--- src/rtl/psum_accumulator.sv ---
// Partial-sum accumulator: sums a programmable number of W-bit two's-complement terms
// and presents each finished group on a valid/ready port with a sticky overflow flag.
module psum_accumulator #(
  parameter int W     = 16,
  parameter int CNT_W = 8
) (
  input  logic             CLK,
  input  logic             RST,
  input  logic [CNT_W-1:0] len,
  input  logic             in_valid,
  output logic             in_ready,
  input  logic [W-1:0]     in_data,
  output logic             out_valid,
  input  logic             out_ready,
  output logic [W-1:0]     out_data,
  output logic             out_ovf
);

  typedef enum logic [1:0] {
    IDLE = 2'd0,
    ACC  = 2'd1,
    HOLD = 2'd2
  } state_t;

  state_t state, state_nxt;

  logic signed [W-1:0] acc;
  logic signed [W-1:0] term;
  logic signed [W-1:0] sum;
  logic                ovf;
  logic                beat_ovf;
  logic [CNT_W-1:0]    cnt;
  logic [CNT_W-1:0]    len_q;
  logic [CNT_W-1:0]    len_eff;
  logic [CNT_W:0]      cnt_inc;
  logic                accept;
  logic                take;

  // Wrapping add, identical to the upstream adder: no saturation, carry discarded.
  function automatic logic signed [W-1:0] wrap_add(input logic signed [W-1:0] a,
                                                    input logic signed [W-1:0] b);
    logic signed [W:0] full;
    full = {a[W-1], a} + {b[W-1], b};
    return full[W-1:0];
  endfunction

  function automatic logic add_ovf(input logic signed [W-1:0] a,
                                   input logic signed [W-1:0] b,
                                   input logic signed [W-1:0] s);
    return (a[W-1] == b[W-1]) && (s[W-1] != a[W-1]);
  endfunction

  always_comb begin
    term     = signed'(in_data);
    sum      = wrap_add(acc, term);
    beat_ovf = add_ovf(acc, term, sum);
    len_eff  = (len == '0) ? {{(CNT_W-1){1'b0}}, 1'b1} : len;
    cnt_inc  = {1'b0, cnt} + {{CNT_W{1'b0}}, 1'b1};
  end

  // Handshakes are decoded from state only, so in_valid never reaches in_ready
  // and out_ready never reaches out_valid.
  assign accept = in_valid & (state != HOLD);
  assign take   = out_ready & (state == HOLD);

  always_ff @(posedge CLK) begin
    if (RST) state <= IDLE;
    else     state <= state_nxt;
  end

  always_comb begin
    state_nxt = state;
    case (state)
      IDLE: if (accept) state_nxt = (len_eff == {{(CNT_W-1){1'b0}}, 1'b1}) ? HOLD : ACC;
      ACC:  if (accept && (cnt_inc == {1'b0, len_q})) state_nxt = HOLD;
      HOLD: if (take) state_nxt = IDLE;
      default: state_nxt = IDLE;
    endcase
  end

  always_comb begin
    in_ready  = 1'b0;
    out_valid = 1'b0;
    out_data  = '0;
    out_ovf   = 1'b0;
    case (state)
      IDLE, ACC: in_ready = ~RST;
      HOLD: begin
        out_valid = 1'b1;
        out_data  = acc;
        out_ovf   = ovf;
      end
      default: ;
    endcase
  end

  // Sum, overflow, beat count and latched group length; reset discards any partial sum.
  always_ff @(posedge CLK) begin
    if (RST) begin
      acc   <= '0;
      ovf   <= 1'b0;
      cnt   <= '0;
      len_q <= '0;
    end else begin
      case (state)
        IDLE: if (accept) begin
          acc   <= term;
          ovf   <= 1'b0;
          cnt   <= {{(CNT_W-1){1'b0}}, 1'b1};
          len_q <= len_eff;
        end
        ACC: if (accept) begin
          acc <= sum;
          ovf <= ovf | beat_ovf;
          cnt <= cnt_inc[CNT_W-1:0];
        end
        default: ;
      endcase
    end
  end

endmodule

--- config.mk ---
export PLATFORM = ihp-sg13g2
export DESIGN_NAME = psum_accumulator
export DESIGN_NICKNAME = d
export VERILOG_FILES = /design/src/rtl/psum_accumulator.sv
export SDC_FILE = /design/constraint.sdc
export NUM_CORES = 1
export LEC_CHECK = 0
export BUFFER_PORTS_ARGS = -buffer_cell sg13g2_buf_2
export CORE_MARGIN = 30
export CORE_UTILIZATION = 40
export CTS_BUF_LIST = sg13g2_buf_8
export CTS_CLUSTER_SIZE = 5
export DETAILED_ROUTE_END_ITERATION = 12
export MAX_ROUTING_LAYER = Metal4
export SLEW_MARGIN = 20
export SYNTH_ARGS = -nofsm -noshare
export SYNTH_HDL_FRONTEND = slang
export SYNTH_SLANG_ARGS = --single-unit
--- constraint.sdc ---
create_clock -name CLK -period 1.7 [get_ports CLK]
set_clock_uncertainty 0.05 [all_clocks]
set_input_delay 0.17 -clock CLK [delete_from_list [all_inputs] [get_ports CLK]]
set_output_delay 0.17 -clock CLK [all_outputs]
set_load 0.005 [all_outputs]
==> run_results.csv, run 1 <==
group,metric,value,unit
outcome,status,"finished, violations left",
outcome,violations,"negative setup slack",
die,dieArea,31200,sq um
yosys,synth_seq_cells,35,
yosys,yosys-top-cells-area,"dfrbpq_1, o21ai_1, a21oi_1, nor2_1, nand2_1",
die,taps,0,
layout,num_antenna_cells,0,
timing,worstMarginPinSlew,0.276,ns
pwr,leakage,435,nW
drt,dr.max_layer_used,"Metal4",
yosys,seq_area_frac_synth,0.315,
timing,max_slew_margin,0.890,
clocking,cts_tree,"built",
grt,grt_max_degree,9,
clocking,cts_buffer_depth,2,
clocking,clk_pin_slew,0.03,ns
critical_path,crit_arrival,1.73,ns
drt,wl_metal2,6290,um
timing,hold_slack,0.114,ns
timing,fmax,0.579,GHz
pwr,p_per_area,357,nW/um^2
placement,io_buffers,46,
grt,grt_pass1_vias,3099,
pwr,peakVddDrop,4.62,mV
drt,wl_per_cell,21.9,um
yosys,syn_area_per_cell,12.7,sq um
die,coreArea,13200,sq um
drt,wl_metal4,522,um
drt,drcViolationCount,0,
yosys,yosys.area.top_type,"dfrbpq_1",
timing,fin_crit_sh,1.02,
layout,layout-drive-gt1-share,0.158,
worst_hold_path,hold_class,"in -> reg",
layout,fin_nets,577,
yosys,yosysMostFrequentCell,"nor2_1",
timing,worst_slack,-0.0272,ns
clocking,clk_latency,0.17,ns
grt,antenna_found_initial,0,
yosys,netlist_area,5450,sq um
die,die_width,177,um
yosys,synth.distinct_cells,36,
clocking,cts_max_level,3,
drt,wl,12100,um
timing,hold_violations,0,
drt,wl_metal3,5250,um
drt,drt_iter0_markers,149,
yosys,ys_warn_count,1,
pwr,totalPowerFinal,0.00234,W
timing,rsz0062_at_grt,"true",
die,io_pins,47,
critical_path,worstSetupEndpointType,"register",
clocking,cts_made_buffers,9,
timing,tns,-0.0346,ns
die,start_util,0.414,
critical_path,crit_fanout,4,
drt,routed_via_density,5.83,
clocking,cts_root_buf,"buf_8",
critical_path,required,1.70,ns
drt,first_pass_iters,5,
placement,gp_congestion,0.610,
drt,ant_nets,0,
drt,vias,3217,
grt,grt-ovfl-total,0,
flow_run,maxCapViolations,0,
grt,grt_pass1_wl,18700,um
yosys,yosys.area.top_type_share,0.315,
timing,finalCriticalPeriod,1.73,ns
die,die_h,177,um
timing,maxSlewViolCount,0,
clocking,clkSinkCount,35,
die,rows,30,
timing,setup_viol,3,
grt,track_usage,0.0716,
yosys,netlist_top_cells_count,"nor2_1, o21ai_1, a21oi_1",
yosys,ys.flop_type,"dfrbpq_1",
placement,place_area,6180,sq um
layout,fin_area,6560,sq um
layout,area_delta_synth_final,20.4,%
placement,hpwl,9440,um
critical_path,critical_path.startpoint_type,"register",
critical_path,path_class,"reg -> reg",
timing,drv_fanout,0,
yosys,synthesis.instances,428,
[through the flow]
step           utilization  setup slack, ns  std cells
2_1_floorplan            -           0.0366        462
3_3_place_gp         0.469          -0.0159        528
3_5_place_dp         0.469           -0.120        528
4_1_cts              0.490          0.00238        546
5_1_grt              0.498           -0.103        552
6_report             0.498          -0.0272        552
[power breakdown]
group          total (W)  internal (W)  switching (W)
sequential       0.00123       0.00119      0.0000401
combinational   0.000465      0.000200       0.000264
clock           0.000649      0.000397       0.000252
[kinds of logic after synthesis]
family,after synthesis,synth area share
and+or+nand+nor,189,0.304
AOI/OAI and AO/OA,121,0.223
buffers and inverters,59,0.0882
DFF,35,0.315
muxes,13,0.0433
xor gates and xnor gates,10,0.0266
other,1,0.00133
[state kept, by name (all words and copies together), names as in the netlist]
name and cells:
ovf 1, state 2, cnt 8, len_q 8, acc 16
[layout make-up]
type / instances / area, sq um
clock buffers: 9 / 212
clock inverters: 5 / 27.2
fillers: 828 / 6610
inverters: 17 / 92.5
multi-input cells: 333 / 3300
flip-flops and latches: 35 / 1720
tie cells: 35 / 254
repair buffers: 118 / 951
[placed cells by master, fill, tap and decap left out, types with 8 or more instances in the layout]
master / instances
a21oi_1: 35
nand2_1: 36
tiehi: 35
buf_1: 66
inv_1: 22
xnor2_1: 9
nor2b_1: 11
buf_8: 9
mux2_1: 13
a22oi_1: 22
and2_1: 28
nand2b_1: 8
nor3_1: 16
dfrbpq_1: 30
nor2_1: 44
buf_2: 52
o21ai_1: 45
nand3_1: 12
[final timing paths]
check	startpoint	end	slack (ns)	cells past startpoint
setup / recovery	acc[1]$_SDFFE_PP0P_	acc[15]$_SDFFE_PP0P_	-0.03	12
hold / removal	RST	len_q[6]$_SDFFE_PP0P_	0.11	2
hold reg to reg	ovf$_SDFFE_PP0P_	ovf$_SDFFE_PP0P_	0.26	2
setup reg to reg	acc[1]$_SDFFE_PP0P_	acc[15]$_SDFFE_PP0P_	-0.03	12
[layer usage]
layer,global-route usage,vias up
Metal1,-,1713
Metal2,0.130,1423
Metal4,0,0
Metal3,0.0819,81
Metal5,-,-
[critical path, cell delays in order, from the launching register on]
cell and delay (ns):
dfrbpq_2 0.20, a22oi_1 0.09, buf_1 0.09, nor4_2 0.10
nor2b_1 0.07, a221oi_1 0.15, buf_2 0.14, a21oi_2 0.09
nor3_2 0.10, o21ai_1 0.12, mux2_1 0.16, a221oi_1 0.17
a21oi_1 0.09
[what timing repair did]
action                     CTS  global route
setup buffers                4             6
setup endpoints to repair    6             9
hold buffers                 0             0
pin swaps                   11             9
gates resized for setup      4            15
No activity file was read; power rests on OpenSTA's default activity.
==> run 2, diff against run 1 <==
--- a/config.mk
+++ b/config.mk
@@ -12,6 +12,7 @@
 export CTS_CLUSTER_SIZE = 5
 export DETAILED_ROUTE_END_ITERATION = 12
 export MAX_ROUTING_LAYER = Metal4
+export RECOVER_POWER = 100
 export SLEW_MARGIN = 20
 export SYNTH_ARGS = -nofsm -noshare
 export SYNTH_HDL_FRONTEND = slang
==> run 2 against run 1 <==
Net effect: global-route usage did not move; first-iteration DRC count grew 4.0%; register-to-register slack is essentially flat; total power decreased by 0.10%; core utilization fell by 0.19 points; routed wire length fell by 0.36%; sequential share of layout area grew 0.10 points; the run still ends with negative setup slack unresolved; critical path depth unchanged.
==> run_results.csv, run 2 (synthesis gave the netlist of run 1 again) <==
group,metric,value,unit
outcome,status,"finished, violations left",
outcome,violations,"negative setup slack",
critical_path,rr_endpoint,"acc[15]$_SDFFE_PP0P_",
die,die_h,177,um
critical_path,crit_fanout,4,
layout,num_antenna_cells,0,
grt,grt_max_degree,9,
critical_path,required,1.70,ns
drt,wl_per_cell,21.8,um
drt,drt_iter0_markers,155,
clocking,clkSinkCount,35,
clocking,clk_latency,0.17,ns
worst_hold_path,holdPathEnd,"len_q[6]$_SDFFE_PP0P_",
placement,gp_congestion,0.610,
grt,grt_pass1_wl,18700,um
grt,grt_pass1_vias,3099,
drt,drcViolationCount,0,
timing,rsz0062_at_grt,"true",
drt,wl,12000,um
timing,drv_fanout,0,
layout,largest_reg_flops,16,
timing,maxSlewViolCount,0,
timing,hold_violations,0,
die,io_pins,47,
critical_path,critical_path.startpoint_type,"register",
layout,largest_register,"acc",
die,taps,0,
die,dieArea,31200,sq um
timing,fin_crit_sh,1.02,
pwr,leakage,435,nW
timing,worst_slack,-0.0265,ns
timing,setup_viol,3,
layout,final_common_cell,"buf_1",
worst_hold_path,min-delay-start,"RST",
pwr,seq_power_share,0.525,
die,start_util,0.414,
timing,worstMarginPinSlew,0.278,ns
grt,grt-ovfl-total,0,
grt,track_usage,0.0716,
drt,first_pass_iters,5,
layout,mostFrequentLayoutCells,"buf_1, o21ai_1, nor2_1, buf_2, nand2_1",
placement,io_buffers,46,
drt,vias,3200,
die,rows,30,
grt,antenna_found_initial,0,
layout,reg_top3,"acc (16), cnt (8), len_q (8)",
worst_hold_path,hold_depth,2,
critical_path,reg2reg_depth,12,
die,coreArea,13200,sq um
placement,dp.cells,528,
critical_path,regToRegStartpoint,"acc[1]$_SDFFE_PP0P_",
clocking,cts_buffer_depth,2,
critical_path,reg2reg_slack,-0.03,ns
placement,hpwl,9440,um
critical_path,worstSetupEndpointType,"register",
timing,max_slew_margin,0.889,
layout,area_delta_synth_final,19.9,%
flow_run,maxCapViolations,0,
critical_path,path_class,"reg -> reg",
clocking,cts_root_buf,"buf_8",
drt,ant_nets,0,
clocking,clk_pin_slew,0.03,ns
clocking,cts_max_level,3,
pwr,internal_power,0.00179,W
layout,fin_nets,577,
worst_hold_path,hold_class,"in -> reg",
timing,finalCriticalPeriod,1.73,ns
critical_path,crit_arrival,1.73,ns
pwr,p_comb_frac,0.198,
pwr,p_sw_frac,0.237,
pwr,p_sw,0.000555,W
pwr,peakVddDrop,4.62,mV
layout,stdcell_count,552,
clocking,cts_made_buffers,9,
pwr,p_per_area,358,nW/um^2
die,die_width,177,um
timing,fmax,0.579,GHz
layout,layout-drive-gt1-share,0.132,
clocking,cts_tree,"built",
drt,routed_via_density,5.80,
timing,hold_slack,0.117,ns
pwr,pwr-share-clk,0.277,
run 2: changes by cell type in the layout (fill, tap and decap cells not counted):
cell,change
and4_2,-1
buf_2,-13
buf_1,+13
and4_1,+1
run 2: what timing repair did:
item / in CTS / in global routing
hold buffers: 0 / 0
endpoints found under the setup margin: 6 / 9
endpoints found under the hold margin: 0 / 0
gates resized for setup: 4 / 15
setup buffers: 4 / 6
pin swaps: 11 / 9
run 2: cell type report:
| class | count | area [sq um] |
|---|---|---|
| Clock buffer | 9 | 212 |
| Clock inverter | 5 | 27.2 |
| Fill cell | 838 | 6630 |
| Inverter | 17 | 92.5 |
| Multi-Input combinational cell | 333 | 3300 |
| Sequential cell | 35 | 1720 |
| Tie cell | 35 | 254 |
| Timing Repair Buffer | 118 | 927 |
run 2: power groups by stage:
stage / Clock (W) / Combinational, W / Sequential, W
4_1_cts: 0.000668 / 0.000448 / 0.00123
5_1_grt: 0.000700 / 0.000515 / 0.00124
3_3_place_gp: 0 / 0.000431 / 0.00124
2_1_floorplan: 0 / 0.000338 / 0.00122
3_5_place_dp: 0 / 0.000441 / 0.00124
6_report: 0.000648 / 0.000463 / 0.00123
run 2: worst max path at each step:
stage | start | endpoint | slack (ns) | depth (start not counted)
detailed placement | in_data[1] | acc[15]$_SDFFE_PP0P_ | -0.12 | 12
floorplan | in_data[1] | acc[8]$_SDFFE_PP0P_ | 0.04 | 12
finish | acc[1]$_SDFFE_PP0P_ | acc[15]$_SDFFE_PP0P_ | -0.03 | 12
global route | acc[2]$_SDFFE_PP0P_ | acc[15]$_SDFFE_PP0P_ | -0.10 | 11
global placement | in_data[5] | acc[15]$_SDFFE_PP0P_ | -0.02 | 12
CTS | acc[2]$_SDFFE_PP0P_ | acc[15]$_SDFFE_PP0P_ | 0.002 | 11
run 2: critical path: stages (launching register included):
cell,delay (ns)
dfrbpq_2,0.20
a22oi_1,0.09
buf_1,0.09
nor4_2,0.10
nor2b_1,0.07
a221oi_1,0.15
buf_2,0.14
a21oi_2,0.09
nor3_2,0.10
o21ai_1,0.12
mux2_1,0.16
a221oi_1,0.17
a21oi_1,0.09
run 2: layer usage:
metal | up-vias | global-route usage | routed length [um]
Metal4 | 0 | 0 | 539
Metal2 | 1408 | 0.130 | 6210
Metal5 | - | - | 0
Metal1 | 1712 | - | -
Metal3 | 80 | 0.0819 | 5270
run 2: stage by stage:
stage               total power [W]  setup TNS (ns)  utilization  setup WS (ns)  instance area, sq um
finish                      0.00234         -0.0375        0.496        -0.0265                  6540
global route                0.00245          -0.495        0.496         -0.103                  6540
CTS                         0.00234               0        0.490        0.00238                  6460
detailed placement          0.00168          -0.244        0.469         -0.120                  6180
global placement            0.00167         -0.0200        0.469        -0.0159                  6180
floorplan                   0.00155               0            -         0.0366                  5700
==> run 3, diff against run 2 <==
--- a/config.mk
+++ b/config.mk
@@ -13,6 +13,7 @@
 export DETAILED_ROUTE_END_ITERATION = 12
 export MAX_ROUTING_LAYER = Metal4
 export RECOVER_POWER = 100
+export SETUP_SLACK_MARGIN = 0.2
 export SLEW_MARGIN = 20
 export SYNTH_ARGS = -nofsm -noshare
 export SYNTH_HDL_FRONTEND = slang
==> run 3 against run 2 <==
Net effect: critical path depth rose by 8; largest power group unchanged; cell count up 6.7%; clock power barely moved; fmax down 4.5%; the run still ends with negative setup slack unresolved; total power increased by 2.5%; clock-buffer cell count unchanged; flip-flop and latch count unchanged; global-route usage up 0.36 points; largest cell class unchanged; critical path type unchanged.
==> run_results.csv, run 3 (synthesis gave the netlist of run 1 again) <==
group,metric,value,unit
pwr,peakVddDrop,9.04,mV
drt,wl,13100,um
critical_path,startpoint,"acc[1]$_SDFFE_PP0P_",
drt,wl_metal4,412,um
layout,layout-drive-gt1-share,0.185,
timing,hold_violations,0,
die,rows,30,
timing,rsz0062_at_grt,"true",
timing,fmax,0.553,GHz
critical_path,rr_endpoint,"acc[2]$_SDFFE_PP0P_",
grt,track_usage,0.0752,
critical_path,slowest_stage,"dfrbpq_2",
drt,vias,3409,
timing,drv_fanout,0,
critical_path,cpPeakStageDelay,0.19,ns
die,coreArea,13200,sq um
timing,hold_slack,0.118,ns
layout,largest_register,"acc",
clocking,cts_buffer_depth,2,
drt,wl_per_cell,22.2,um
clocking,cts_tree,"built",
clocking,clk_pin_slew,0.03,ns
critical_path,cpMostUsedCell,"buf_1",
layout,fin_area,6960,sq um
critical_path,crit_path_end,"acc[2]$_SDFFE_PP0P_",
clocking,cts_max_level,3,
clocking,cts_made_buffers,9,
worst_hold_path,hold_depth,2,
grt,grt-ovfl-total,0,
drt,first_pass_iters,4,
clocking,clk_latency,0.17,ns
timing,fin_crit_sh,1.06,
worst_hold_path,min-delay-start,"RST",
critical_path,worstSetupEndpointType,"register",
outcome,status,"finished, violations left",
pwr,p_per_area,345,nW/um^2
critical_path,reg2reg_slack,-0.11,ns
timing,maxSlewViolCount,0,
drt,wl_metal3,5490,um
placement,io_buffers,46,
placement,place_area,6200,sq um
timing,worst_slack,-0.109,ns
layout,num_antenna_cells,0,
drt,wl_metal2,7170,um
clocking,clkSinkCount,35,
die,dieArea,31200,sq um
clocking,hold_buffers,0,
grt,grt_pass1_wl,19800,um
pwr,leakage,416,nW
layout,mostFrequentLayoutCells,"buf_1, buf_2, o21ai_1, nor2_1, nand2_1",
outcome,violations,"negative setup slack",
layout,fin_nets,614,
layout,final_common_cell,"buf_1",
grt,grt_pass1_vias,3189,
critical_path,required,1.70,ns
critical_path,crit_chain,"a22oi_1 -> buf_1 -> buf_1 -> buf_1 -> buf_1 -> buf_1 -> buf_1 -> buf_2 -> buf_2 -> buf_2 -> buf_2 -> buf_1 -> buf_1 -> buf_1 -> buf_1 -> buf_2 -> nor2_2 -> a21o_1 -> a22oi_1 -> a21oi_1",
layout,area_delta_synth_final,27.6,%
critical_path,reg2reg_depth,20,
layout,stdcell_count,589,
layout,reg_top3,"acc (16), cnt (8), len_q (8)",
die,die_h,177,um
placement,hpwl,9500,um
drt,routed_via_density,5.79,
worst_hold_path,hold_class,"in -> reg",
critical_path,crit_arrival,1.81,ns
drt,drt_iter0_markers,188,
clocking,cts_root_buf,"buf_8",
layout,largest_reg_flops,16,
timing,max_slew_margin,0.883,
flow_run,maxCapViolations,0,
timing,finalCriticalPeriod,1.81,ns
critical_path,path_class,"reg -> reg",
drt,ant_nets,0,
critical_path,crit_fanout,4,
critical_path,regToRegStartpoint,"acc[1]$_SDFFE_PP0P_",
timing,tns,-0.259,ns
die,taps,0,
grt,antenna_found_initial,0,
die,die_width,177,um
timing,setup_viol,8,
die,io_pins,47,
critical_path,critical_path.startpoint_type,"register",
grt,grt_max_degree,9,
layout,fin_util,0.528,
timing,worstMarginPinSlew,0.292,ns
drt,drcViolationCount,0,
die,start_util,0.414,
placement,gp_congestion,0.619,
placement,dp.cells,528,
[run 3: routing by layer]
layer	GRT usage	part of all wire	vias up
Metal1	-	-	1783
Metal2	0.140	0.55	1531
Metal3	0.0830	0.42	95
Metal4	0	0.031	0
Metal5	-	0	-
[run 3: worst min path at each step]
| stage | to | slack (ns) |
|---|---|---|
| 2_1_floorplan | ovf$_SDFFE_PP0P_ | 0.22 |
| 3_3_place_gp | ovf$_SDFFE_PP0P_ | 0.24 |
| 3_5_place_dp | ovf$_SDFFE_PP0P_ | 0.24 |
| 4_1_cts | acc[14]$_SDFFE_PP0P_ | 0.11 |
| 5_1_grt | acc[14]$_SDFFE_PP0P_ | 0.11 |
| 6_report | acc[14]$_SDFFE_PP0P_ | 0.12 |
[run 3: cell type report]
| type | count | area (sq um) |
|---|---|---|
| fill | 812 | 6210 |
| multi-input combinational | 333 | 3360 |
| sequential | 35 | 1730 |
| timing repair buffer | 155 | 1280 |
| tie | 35 | 254 |
| clock buffer | 9 | 212 |
| inverter | 17 | 92.5 |
| clock inverter | 5 | 27.2 |
[run 3: through the flow]
stage,power [W],setup slack [ns]
4_1_cts,0.00237,-0.0273
6_report,0.00240,-0.109
3_5_place_dp,0.00168,-0.0960
2_1_floorplan,0.00155,0.0483
5_1_grt,0.00251,-0.223
3_3_place_gp,0.00167,-0.0216
[run 3: critical path: cells and delay by family, from the launching register on]
family / cells / cell delay [ns]
buf+inv: 15 / 1.02
compound gates: 4 / 0.37
flops: 1 / 0.19
simple gates: 1 / 0.04
[run 3: repair_timing]
action                     in CTS  in global routing
pin swaps                      12                 26
setup endpoints to repair      14                 23
resized for setup              16                 36
setup buffers                  28                 19
[run 3: power by group]
part	internal, W	switching, W	total (W)
clock	0.000397	0.000250	0.000648
combinational	0.000235	0.000284	0.000520
sequential	0.00119	0.0000421	0.00123
total	0.00182	0.000577	0.00240
